==> config.mk <==
export PLATFORM = asap7
export DESIGN_NAME = bin2bcd_seq
export DESIGN_NICKNAME = d
export VERILOG_FILES = /design/src/rtl/bin2bcd_seq.sv
export SDC_FILE = /design/constraint.sdc
export NUM_CORES = 1
export LEC_CHECK = 0
export BUFFER_PORTS_ARGS = -buffer_cell BUFx2_ASAP7_75t_R
export CAP_MARGIN = 20
export CELL_PAD_IN_SITES_DETAIL_PLACEMENT = 0
export CELL_PAD_IN_SITES_GLOBAL_PLACEMENT = 1
export CORE_MARGIN = 1
export CORE_UTILIZATION = 34
export CORNER = BC
export CTS_BUF_LIST = BUFx16f_ASAP7_75t_R
export DETAILED_ROUTE_END_ITERATION = 8
export HOLD_SLACK_MARGIN = 5.0
export PLACE_DENSITY = 0.66
export SYNTH_ARGS = -nofsm -noshare
export SYNTH_HDL_FRONTEND = slang
export SYNTH_SLANG_ARGS = --single-unit
==> constraint.sdc <==
# times in ps, capacitances in fF
create_clock -name clk -period 228 [get_ports clk]
set_input_delay 22.8 -clock clk [delete_from_list [all_inputs] [get_ports clk]]
set_output_delay 22.8 -clock clk [all_outputs]
set_load 2 [all_outputs]
==> src/rtl/bin2bcd_seq.sv <==
// -----------------------------------------------------------------------------
// bin2bcd_seq
//
// Sequential binary-to-BCD converter using the double-dabble (shift-and-add-3)
// algorithm, one input bit per clock. A conversion is accepted in IDLE, runs
// for exactly WIDTH cycles in SHIFT and then holds its result in DONE until the
// consumer takes it. With SIGNED=1 the input is two's complement: the block
// converts the magnitude and reports the sign separately.
//
// Parameters
//   WIDTH   binary input width in bits (2..32)
//   DIGITS  number of BCD output digits (1..10)
//   SIGNED  1: din is two's complement, 0: din is unsigned
//
// Ports
//   clk        clock, all state changes on the rising edge
//   rst        synchronous active-high reset
//   in_valid   din holds a value to convert
//   in_ready   block can accept input (high only in IDLE)
//   din        binary value to convert
//   out_valid  result complete (high only in DONE)
//   out_ready  consumer accepts the result
//   bcd        BCD magnitude, digit k in bits [4k+3:4k], units in [3:0]
//   sign       input was negative (always 0 when SIGNED=0)
//   overflow   magnitude >= 10^DIGITS; bcd then holds magnitude mod 10^DIGITS
//   busy       conversion in progress (SHIFT state)
// -----------------------------------------------------------------------------
module bin2bcd_seq #(
   parameter int WIDTH  = 10,
   parameter int DIGITS = 3,
   parameter int SIGNED = 0
) (
   input  logic                  clk,
   input  logic                  rst,
   input  logic                  in_valid,
   output logic                  in_ready,
   input  logic [WIDTH-1:0]      din,
   output logic                  out_valid,
   input  logic                  out_ready,
   output logic [4*DIGITS-1:0]   bcd,
   output logic                  sign,
   output logic                  overflow,
   output logic                  busy
);

   // Smallest counter that can hold WIDTH-1, never narrower than one bit.
   localparam int CNT_W = ($clog2(WIDTH) < 1) ? 1 : $clog2(WIDTH);
   localparam logic [CNT_W-1:0] CNT_LOAD = CNT_W'(WIDTH - 1);
   localparam logic [CNT_W-1:0] CNT_ONE  = CNT_W'(1);

   typedef enum logic [1:0] {
      IDLE  = 2'd0,
      SHIFT = 2'd1,
      DONE  = 2'd2
   } state_t;

   state_t                state_q, state_d;
   logic [WIDTH-1:0]      mag_q,   mag_d;
   logic [4*DIGITS-1:0]   bcd_q,   bcd_d;
   logic                  sign_q,  sign_d;
   logic                  ovf_q,   ovf_d;
   logic [CNT_W-1:0]      cnt_q,   cnt_d;

   // ---------------------------------------------------------------------------
   // Input magnitude: for a negative signed input take the WIDTH-bit
   // two's-complement negation. The most negative value negates to itself,
   // which read as unsigned is exactly its magnitude (e.g. 8-bit 0x80 -> 128).
   // ---------------------------------------------------------------------------
   logic                  din_neg;
   logic [WIDTH-1:0]      din_mag;

   assign din_neg = (SIGNED != 0) && din[WIDTH-1];
   assign din_mag = din_neg ? (~din + {{(WIDTH-1){1'b0}}, 1'b1}) : din;

   // ---------------------------------------------------------------------------
   // Double-dabble digit adjustment: every digit >= 5 gets +3 so that the
   // following left shift produces a correct decimal carry into the next digit.
   // ---------------------------------------------------------------------------
   logic [4*DIGITS-1:0]   bcd_adj;

   genvar gi;
   generate
      for (gi = 0; gi < DIGITS; gi++) begin : g_adj
         logic [3:0] dig;
         assign dig                  = bcd_q[4*gi +: 4];
         assign bcd_adj[4*gi +: 4]   = (dig >= 4'd5) ? (dig + 4'd3) : dig;
      end
   endgenerate

   // Shift of the {digits, magnitude} chain: the magnitude MSB enters the
   // units digit and the MSB of the (adjusted) top digit falls off the end.
   // A 1 falling off means the value has reached 10^DIGITS.
   logic [4*DIGITS-1:0]   bcd_shift;
   logic [WIDTH-1:0]      mag_shift;
   logic                  carry_out;

   assign bcd_shift = {bcd_adj[4*DIGITS-2:0], mag_q[WIDTH-1]};
   assign mag_shift = {mag_q[WIDTH-2:0], 1'b0};
   assign carry_out = bcd_adj[4*DIGITS-1];

   // ---------------------------------------------------------------------------
   // State register
   // ---------------------------------------------------------------------------
   always_ff @(posedge clk) begin
      if (rst) begin
         state_q <= IDLE;
         mag_q   <= '0;
         bcd_q   <= '0;
         sign_q  <= 1'b0;
         ovf_q   <= 1'b0;
         cnt_q   <= '0;
      end else begin
         state_q <= state_d;
         mag_q   <= mag_d;
         bcd_q   <= bcd_d;
         sign_q  <= sign_d;
         ovf_q   <= ovf_d;
         cnt_q   <= cnt_d;
      end
   end

   // ---------------------------------------------------------------------------
   // Next-state and output logic
   // ---------------------------------------------------------------------------
   always_comb begin
      state_d   = state_q;
      mag_d     = mag_q;
      bcd_d     = bcd_q;
      sign_d    = sign_q;
      ovf_d     = ovf_q;
      cnt_d     = cnt_q;
      in_ready  = 1'b0;
      out_valid = 1'b0;
      busy      = 1'b0;

      case (state_q)
         IDLE: begin
            in_ready = 1'b1;
            // Result registers keep the previous conversion until a new
            // value is accepted.
            if (in_valid) begin
               mag_d   = din_mag;
               bcd_d   = '0;
               ovf_d   = 1'b0;
               sign_d  = din_neg;
               cnt_d   = CNT_LOAD;
               state_d = SHIFT;
            end
         end

         SHIFT: begin
            busy  = 1'b1;
            mag_d = mag_shift;
            bcd_d = bcd_shift;
            ovf_d = ovf_q | carry_out;
            cnt_d = cnt_q - CNT_ONE;
            // Counter was loaded with WIDTH-1, so the step taken while it
            // reads 0 is the WIDTH-th and last one.
            if (cnt_q == '0) begin
               state_d = DONE;
            end
         end

         DONE: begin
            out_valid = 1'b1;
            if (out_ready) begin
               state_d = IDLE;
            end
         end

         default: begin
            state_d = IDLE;
         end
      endcase
   end

   assign bcd      = bcd_q;
   assign sign     = sign_q;
   assign overflow = ovf_q;

endmodule
==> key figures, run 1 <==
Status
  • Status: finished clean

Drt
  • Vias: 1577
  • Routed Antenna Nets: 0
  • DR vias/cell: 6.21
  • Iter 0 DRT Violations: 22
  • WL M3: 182 um
  • Drt drc: 0
  • Routed length per instance: 1.62 um
  • M4 WL post-DR: 32 um
  • Final WL: 411 um
  • First-pass DRT Iterations: 3
  • M2 wire length: 181 um

Critical path
  • Critical Path Start: state_q[0]
  • Slowest Stage Delay on Critical Path: 52 ps
  • Delay-heaviest family, CP: buffers and inverters
  • CP endpoint: busy
  • R2R depth: 4
  • Worst R2R End: mag_q[9]
  • Slowest CP cell: DFFHQNx1
  • Worst-path maximum fanout: 11
  • Crit. End Element: primary output
  • R2r startpoint: state_q[1]
  • Critical path class: reg -> out
  • WP depth: 5
  • WP data required: 205 ps
  • CP Cell Sequence: INVx2 > NAND2x1 > BUFx3 > INVx1 > BUFx2
  • CP bufs+invs: 4
  • Reg2Reg Setup Slack: 48 ps
  • Crit path launch type: register
  • WP data arrival: 176 ps

Placement
  • Post-DP HPWL: 295 um
  • Port buffer count: 29
  • GP Congestion: 0.532

CTS
  • Setup Buffers After CTS: 0
  • Clock root buffer: BUFx16f
  • CTS Hold Bufs: 0
  • Resized cells post-CTS: 0
  • CTS tree: built
  • CTS Sinks: 29
  • Clock H-tree levels: 2
  • Clock slew at reported path FFs: 7 ps
  • Clk buf depth: 2
  • Inserted Clock Buffers: 5
  • Worst-Skew Late Latency: 31 ps

GRT
  • Tot GR Track Use: 5.20%
  • M2 Usage GRT: 12.3%
  • Number of global-route vias before repair: 1537
  • M4 Use GR: 2.20%
  • Global-route wire length before repair: 673 um
  • GR Layer Usage M3: 9.21%
  • Largest net degree at the start of global routing: 16
  • GRT busiest layer: M2
  • GRT overflow: 0

Timing
  • Max-slew violations: 0
  • Finish-stage setup viols: 0
  • Hold Vio Cnt, Final: 0
  • Minimum clock period: 199 ps
  • Slew headroom: 76.9%
  • Pin slew with the least headroom to its limit: 73.8 ps
  • Fmax: 5.02 GHz
  • Tcrit/Tclk final: 87.4%
  • Setup_tns: 0 ps
  • Worst Skew: 1.47 ps
  • RSZ-0062 raised after global routing: false

Die
  • Die X: 10.0 um
  • Initial Util: 35.2%
  • Die ar.: 100 sq um
  • Die span in y: 10.0 um
  • Row count: 29
  • Core Area: 62.2 sq um
  • Io pins: 31

Synthesis
  • Synthesized cell area: 21.9 sq um
  • Flops & latches, synth: 29
  • Syn_area_per_cell: 0.132 sq um
  • Yosys warns: 1
  • Sequential share of the synthesized area: 38.7%
  • Synth Net Count: 179
  • Gate Count Post-Synth: 165
  • Yosys cell types: 25

Power
  • Combinational Power Share: 17.9%
  • Internal power: 477 uW
  • Power share of the clock group: 45.4%
  • Switching power total: 171 uW
  • Peak supply drop: 6.28 mV
  • Leak: 0.0161 uW
  • Power Density: 24100 mW/mm^2
  • Reg power frac: 36.7%
  • Sw frac: 26.3%

Finish
  • Finished Core Util: 43.3%
  • Share of cells above drive strength 1: 37.8%
  • Syn-to-layout area delta: 23.1%
  • Nets: 209
  • Antenna Cells: 0

Run
  • Max cap viols: 0

Worst hold path
  • Min-delay worst type: in -> reg
## power by group through the flow
| stage | registers [uW] | clock network (uW) | logic, uW |
|---|---|---|---|
| finish | 238 | 294 | 116 |
| global route | 239 | 303 | 122 |
| CTS | 238 | 297 | 117 |
| detailed placement | 241 | 0 | 117 |
| global placement | 241 | 0 | 116 |
| floorplan | 238 | 0 | 105 |
## tightest hold or removal path, cell delays in order
cell	delay (ps)
BUFx2	11
NAND2x1	8
AOI221x1	11
## layout by cell type (no fill, tap or decap)
cell,n
OAI22x1,1
NOR2x1,5
AOI21x1,1
AO32x1,15
BUFx2,29
INVx1,20
OAI21x1,3
AOI221x1,9
BUFx16f,5
AO21x2,1
DFFHQNx1,29
BUFx3,5
AND3x4,1
TIELOx1,1
NAND2x1,16
AO21x1,11
OA211x2,6
AOI211x1,1
OR3x1,5
AND4x1,2
OA21x2,9
INVx2,4
XNOR2x2,3
AND3x1,3
AND2x2,11
## Yosys cell counts
master    instances  area, sq um
BUFx3             1       0.0875
OR3x1             5        0.437
AO21x2            1        0.102
BUFx2             8        0.583
NAND2x1          16         1.40
OAI22x1           1        0.146
AOI211x1          1        0.175
TIELOx1           1       0.0437
AND3x4            1        0.204
NOR2x1            5        0.437
XNOR2x2           3        0.481
INVx1            19        0.831
OA211x2           6        0.700
AOI221x1          9         1.84
AOI21x1           1        0.117
AND4x1            2        0.204
OA21x2            9        0.919
DFFHQNx1         29         8.46
BUFx6f            2        0.292
OAI21x1           3        0.350
AND3x1            3        0.262
AND2x2           11        0.962
AO21x1           11        0.962
INVx2             2        0.117
AO32x1           15         1.75
## state kept, by name, indices dropped and copies added, names as in the netlist
signal    count
bcd          12
mag_q        10
cnt_q         4
state_q       2
overflow      1
## cells by family (layout without fill, tap and decap cells)
| family | count (synthesis) | after routing | synth area share [%] |
|---|---|---|---|
| other | 1 | 1 | 0.200 |
| AO/OA/AOI/OAI | 57 | 57 | 32.3 |
| flip-flops | 29 | 29 | 38.7 |
| XOR/XNOR | 3 | 3 | 2.20 |
| buffers and inverters | 32 | 63 | 8.74 |
| AND/OR/NAND/NOR | 43 | 43 | 17.9 |
## per-stage QoR
step           setup slack [ps]  total power [uW]  cell area [sq um]  cells  hold WS [ps]
2_1_floorplan              73.1               343               21.9    165          30.8
4_1_cts                    28.5               652               26.9    254          12.2
6_report                   28.7               648               26.9    254          12.5
5_1_grt                    22.0               664               26.9    254          12.2
3_5_place_dp               49.3               358               25.1    246          41.5
3_3_place_gp               51.1               357               25.1    246          42.0
## layout make-up
class                      instances  area [sq um]
fill                             314          35.3
multi-input combinational        103          11.4
sequential                        29          8.46
timing repair buffer              34          2.55
tap                               58          1.69
clock buffer                       5          1.60
inverter                          21         0.948
clock inverter                     3         0.160
tie                                1        0.0437
## routing by layer
layer | part of all wire [%] | vias up
M1 | - | 646
M2 | 44 | 833
M3 | 44 | 76
M4 | 7.8 | 22
M7 | 0 | -
M6 | 0 | 0
M5 | 3.4 | 0
## worst min path at each step
stage | startpoint | to | slack (ps) | cells past startpoint
3_3_place_gp | mag_q[6] | mag_q[6] | 42 | 1
2_1_floorplan | din[8] | mag_q[8] | 31 | 2
3_5_place_dp | mag_q[7] | mag_q[7] | 41 | 1
5_1_grt | din[7] | mag_q[7] | 12 | 3
6_report | din[7] | mag_q[7] | 12 | 3
4_1_cts | din[7] | mag_q[7] | 12 | 3
Power figures use the tool's default switching activity.
==> run 2, diff against run 1 <==
--- a/config.mk
+++ b/config.mk
@@ -9,7 +9,8 @@
 export CAP_MARGIN = 20
 export CELL_PAD_IN_SITES_DETAIL_PLACEMENT = 0
 export CELL_PAD_IN_SITES_GLOBAL_PLACEMENT = 1
-export CORE_MARGIN = 1
+export CORE_ASPECT_RATIO = 0.75
+export CORE_MARGIN = 3
 export CORE_UTILIZATION = 34
 export CORNER = BC
 export CTS_BUF_LIST = BUFx16f_ASAP7_75t_R
==> run 2 against run 1 <==
Net effect:
- sequential share of layout area grew 0.45 points
- combinational power is essentially flat
- cell count shrank 4.3%
- sequential cell count is the same
- largest cell class unchanged
==> key figures, run 2 (synthesized netlist as in run 1, its figures left out) <==
Drt
  • Routed Antenna Nets: 0
  • Vias: 1623
  • DR vias/cell: 6.68
  • First-pass DRT Iterations: 4
  • Routed length per instance: 2.01 um
  • Drt drc: 0
  • Iter 0 DRT Violations: 47
  • Final WL: 488 um

Timing
  • Fmax: 5.51 GHz
  • Minimum clock period: 182 ps
  • Hold Vio Cnt, Final: 0
  • Slew headroom: 77.9%
  • Pin slew with the least headroom to its limit: 70.8 ps
  • Worst Skew: 1.60 ps
  • Finish-stage setup viols: 0
  • Max-slew violations: 0
  • Setup_tns: 0 ps
  • Fin Hold WS: 12.1 ps
  • Tcrit/Tclk final: 79.7%
  • RSZ-0062 raised after global routing: false

Power
  • Power Density: 24400 mW/mm^2
  • Power consumption: 647 uW
  • Leak: 0.0160 uW
  • Peak supply drop: 6.71 mV

Critical path
  • Critical path class: reg -> reg
  • WP data required: 247 ps
  • R2r startpoint: state_q[1]
  • WP data arrival: 200 ps
  • Worst-path maximum fanout: 12
  • Worst R2R End: mag_q[9]
  • R2R depth: 4
  • Crit. End Element: register
  • Reg2Reg Setup Slack: 46 ps
  • Crit path launch type: register

GRT
  • GRT overflow: 0
  • Tot GR Track Use: 3.10%
  • M2 Usage GRT: 6.48%
  • Largest net degree at the start of global routing: 22
  • Global-route wire length before repair: 773 um
  • M4 Use GR: 1.84%
  • GRT busiest layer: M2
  • Number of global-route vias before repair: 1509
  • GR Layer Usage M3: 5.31%

Finish
  • Max reg flops: 12
  • Share of cells above drive strength 1: 37.4%
  • Antenna Cells: 0
  • Nets: 208
  • Commonest non-fill, non-tap cells in the layout: DFFHQNx1, BUFx2, INVx1, NAND2x1, AO32x1
  • Design Area, Final: 26.5 sq um
  • Syn-to-layout area delta: 21.3%

Worst hold path
  • Min-delay worst type: in -> reg
  • Hold Startpoint: din[3]
  • Min-Delay Path Depth: 3
  • Hold Path End: mag_q[3]

Die
  • Die X: 15.3 um
  • Core Area: 59.5 sq um
  • Row count: 24
  • Io pins: 31
  • Die ar.: 197 sq um
  • Initial Util: 36.7%
  • Die span in y: 12.9 um

Placement
  • Placed Area: 24.8 sq um
  • GP Congestion: 0.545
  • Post-DP HPWL: 377 um
  • Port buffer count: 29

CTS
  • Inserted Clock Buffers: 5
  • Setup Buffers After CTS: 0
  • CTS Hold Bufs: 0
  • Clk buf depth: 2
  • CTS tree: built
  • CTS Sinks: 29
  • Clock root buffer: BUFx16f
  • Worst-Skew Late Latency: 31 ps
  • Resized cells post-CTS: 0
  • Clock H-tree levels: 2
  • Clock slew at reported path FFs: 7 ps

Run
  • Max cap viols: 0

Status
  • Status: finished clean
==> run 2: worst max-delay path, stage by stage, from the launching register on <==
cell,delay (ps)
DFFHQNx1,56
AND3x4,35
AO21x2,31
OA211x2,34
AOI211x1,11
==> run 2: final cells by class <==
cell class              count  area (sq um)
clock buffers               5          1.60
inverters                  21         0.948
fillers                   289          33.0
repair buffers             33          2.46
clock inverters             3         0.160
flip-flops and latches     29          8.46
well taps                  48          1.40
tie cells                   1        0.0437
multi-input cells         103          11.4
==> run 2: worst max path at each step <==
stage,start,endpoint
2_1_floorplan,state_q[0],cnt_q[0]
3_3_place_gp,state_q[1],mag_q[9]
3_5_place_dp,state_q[1],mag_q[9]
4_1_cts,state_q[1],mag_q[9]
5_1_grt,state_q[1],mag_q[9]
6_report,state_q[1],mag_q[9]
==> run 2: routing by layer <==
metal  share of wire (%)  wire length, um
M5                   8.0               39
M2                    40              195
M6                     0                0
M4                   9.8               48
M7                     0                0
M3                    42              204
==> run 2: report_power, final <==
part / total (uW) / switching (uW) / internal, uW / leakage (uW)
clock: 293 / 90.2 / 203 / 0.00171
sequential: 238 / 17.6 / 220 / 0.00471
combinational: 116 / 63.1 / 53.0 / 0.00958
==> run 2: through the flow <==
step	util [%]	setup slack [ps]	cells
floorplan	-	73.1	165
global placement	41.6	50.8	235
detailed placement	41.6	48.8	235
CTS	44.6	46.6	243
global route	44.6	40.1	243
finish	44.6	46.4	243
==> run 3, diff against run 2 <==
--- a/config.mk
+++ b/config.mk
@@ -5,6 +5,7 @@
 export SDC_FILE = /design/constraint.sdc
 export NUM_CORES = 1
 export LEC_CHECK = 0
+export ABC_AREA = 1
 export BUFFER_PORTS_ARGS = -buffer_cell BUFx2_ASAP7_75t_R
 export CAP_MARGIN = 20
 export CELL_PAD_IN_SITES_DETAIL_PLACEMENT = 0
@@ -16,7 +17,7 @@
 export CTS_BUF_LIST = BUFx16f_ASAP7_75t_R
 export DETAILED_ROUTE_END_ITERATION = 8
 export HOLD_SLACK_MARGIN = 5.0
-export PLACE_DENSITY = 0.66
+export PLACE_DENSITY = 0.65
 export SYNTH_ARGS = -nofsm -noshare
 export SYNTH_HDL_FRONTEND = slang
 export SYNTH_SLANG_ARGS = --single-unit
==> constraint.sdc (replaced) <==
# times in ps, capacitances in fF
create_clock -name clk -period 170 [get_ports clk]
set_input_delay 17 -clock clk [delete_from_list [all_inputs] [get_ports clk]]
set_output_delay 17 -clock clk [all_outputs]
set_load 2 [all_outputs]
==> run 3 against run 2 <==
Net effect:
- power rose by 31%
- critical path depth unchanged
- cell count grew 22%
- largest cell class unchanged
==> key figures, run 3 <==
Status
  • Status: finished clean

CTS
  • Clock H-tree levels: 2
  • Clk buf depth: 2
  • CTS Sinks: 29
  • CTS tree: built
  • Inserted Clock Buffers: 5
  • Clock slew at reported path FFs: 8 ps
  • Clock root buffer: BUFx16f
  • Worst-Skew Late Latency: 31 ps

Critical path
  • Critical Path Start: state_q[1]
  • Crit. End Element: primary output
  • R2r startpoint: state_q[0]
  • Crit path launch type: register
  • Worst-path maximum fanout: 10
  • Reg2Reg Setup Slack: 11 ps
  • CP endpoint: busy
  • WP data arrival: 145 ps
  • R2R depth: 6
  • WP data required: 153 ps
  • Worst R2R End: mag_q[7]
  • Critical path class: reg -> out

GRT
  • Global-route wire length before repair: 811 um
  • Largest net degree at the start of global routing: 24
  • Number of global-route vias before repair: 1600
  • Tot GR Track Use: 2.96%
  • GRT overflow: 0

Placement
  • GP Congestion: 0.504
  • Post-DP HPWL: 396 um
  • Port buffer count: 29
  • Placed Area: 28.5 sq um

Finish
  • Nets: 257
  • Max reg flops: 12
  • Syn-to-layout area delta: 20.9%
  • Layout filler cell count: 369
  • Share of cells above drive strength 1: 31.1%
  • Antenna Cells: 0
  • Commonest non-fill, non-tap cells in the layout: AOI21x1, NAND2x1, BUFx2, DFFHQNx1, INVx1
  • Design Area, Final: 30.9 sq um
  • Leading cell type in the layout, fill and taps excluded: AOI21x1

Synthesis
  • Cell type with the largest total area after synthesis: DFFHQNx1
  • Most common cell in the synthesized netlist: AOI21x1
  • Yosys cell types: 26
  • Synthesized cell area: 25.6 sq um
  • Synth top cells by count: AOI21x1, NAND2x1, DFFHQNx1
  • Flops & latches, synth: 29
  • Yosys top cell area share: 33.1%
  • Most used DFF post-synth: DFFHQNx1
  • Gate Count Post-Synth: 204
  • Synth Net Count: 218
  • Synth area leaders: DFFHQNx1, AOI21x1, NAND2x1, OA21x2, AO21x1
  • Sequential share of the synthesized area: 33.1%
  • Fraction of registers with async set/reset: 0%
  • Syn_area_per_cell: 0.125 sq um
  • Yosys warns: 1

Drt
  • M2 wire length: 223 um
  • Iter 0 DRT Violations: 10
  • Routed Antenna Nets: 0
  • M4 WL post-DR: 40 um
  • First-pass DRT Iterations: 4
  • WL M3: 211 um
  • Vias: 1735
  • Routed length per instance: 1.72 um
  • Final WL: 510 um
  • Drt drc: 0
  • DR vias/cell: 5.86

Timing
  • RSZ-0062 raised after global routing: false
  • Setup_tns: 0 ps
  • Minimum clock period: 162 ps
  • Hold Vio Cnt, Final: 0
  • Slew headroom: 71.6%
  • Pin slew with the least headroom to its limit: 90.8 ps
  • Worst Skew: 2.00 ps
  • Fin Hold WS: 11.1 ps
  • Max-slew violations: 0
  • Fmax: 6.16 GHz
  • Finish-stage setup viols: 0
  • Tcrit/Tclk final: 95.5%

Power
  • Peak supply drop: 8.24 mV
  • Leak: 0.0188 uW
  • Power Density: 27500 mW/mm^2

Die
  • Core Area: 69.8 sq um
  • Io pins: 31
  • Row count: 26
  • Initial Util: 36.6%
  • Die X: 16.0 um
  • Die ar.: 216 sq um
  • Die span in y: 13.5 um

Run
  • Max cap viols: 0

Worst hold path
  • Min-delay worst type: in -> reg
  • Min-Delay Path Depth: 4
  • Hold Startpoint: out_ready
-- run 3: cell types whose count changed after synthesis, sizes merged, moves of 7 or more --
cell	before	now
AND2	11	1
AO32	15	0
AOI21	1	34
AOI221	9	0
NAND2	16	34
NOR2	5	12
-- run 3: logic make-up after synthesis --
| group | after synthesis | synth area share [%] |
|---|---|---|
| DFF | 29 | 33.1 |
| other | 1 | 0.171 |
| and+or+nand+nor | 58 | 22.6 |
| xor gates and xnor gates | 2 | 1.25 |
| AOI/OAI and AO/OA | 74 | 31.7 |
| buffers and inverters | 40 | 11.2 |
-- run 3: repair_timing --
action,4_1_cts,5_1_grt
pin swaps,0,0
endpoints found under the hold margin,1,0
endpoints found under the setup margin,1,1
hold buffers,1,0
setup buffers,1,5
gates resized for setup,2,0
-- run 3: how the worst min path moves through the flow --
stage                       to  slack, ps
global placement      mag_q[0]         32
global route          mag_q[0]         11
CTS                   mag_q[0]         10
floorplan             mag_q[0]         18
finish              state_q[1]         11
detailed placement    mag_q[0]         32
-- run 3: critical path, cell delays in order, from the launching register on --
cell and delay (ps):
DFFHQNx1 47, NAND2x2 18, BUFx6f 18, INVx8 9, BUFx2 18
-- run 3: metal layers --
layer,global-route usage [%],part of all wire [%]
M7,0,0
M6,0,0
M5,1.45,6.7
M4,1.63,7.8
M3,4.76,41
M2,6.73,44
-- run 3: layout make-up --
cell class	count	area (sq um)	share of cell area, %
well taps	52	1.52	4.91
tie cells	1	0.0437	0.142
inverters	27	1.36	4.39
clock inverters	3	0.175	0.566
multi-input cells	134	14.2	45.9
clock buffers	5	1.60	5.19
repair buffers	45	3.56	11.5
flip-flops and latches	29	8.46	27.4
-- run 3: power breakdown --
| group | internal (uW) | leakage (uW) | switching, uW |
|---|---|---|---|
| Combinational | 66.7 | 0.0124 | 91.0 |
| Sequential | 283 | 0.00472 | 10.5 |
| Clock | 272 | 0.00173 | 125 |
-- run 3: through the flow --
step	utilization [%]	total power, uW	worst slack, ps	std cells
floorplan	-	433	18.0	204
global placement	40.8	448	14.1	281
detailed placement	40.8	448	12.8	281
CTS	43.7	848	0.187	291
global route	44.3	873	1.54	296
finish	44.3	849	7.60	296
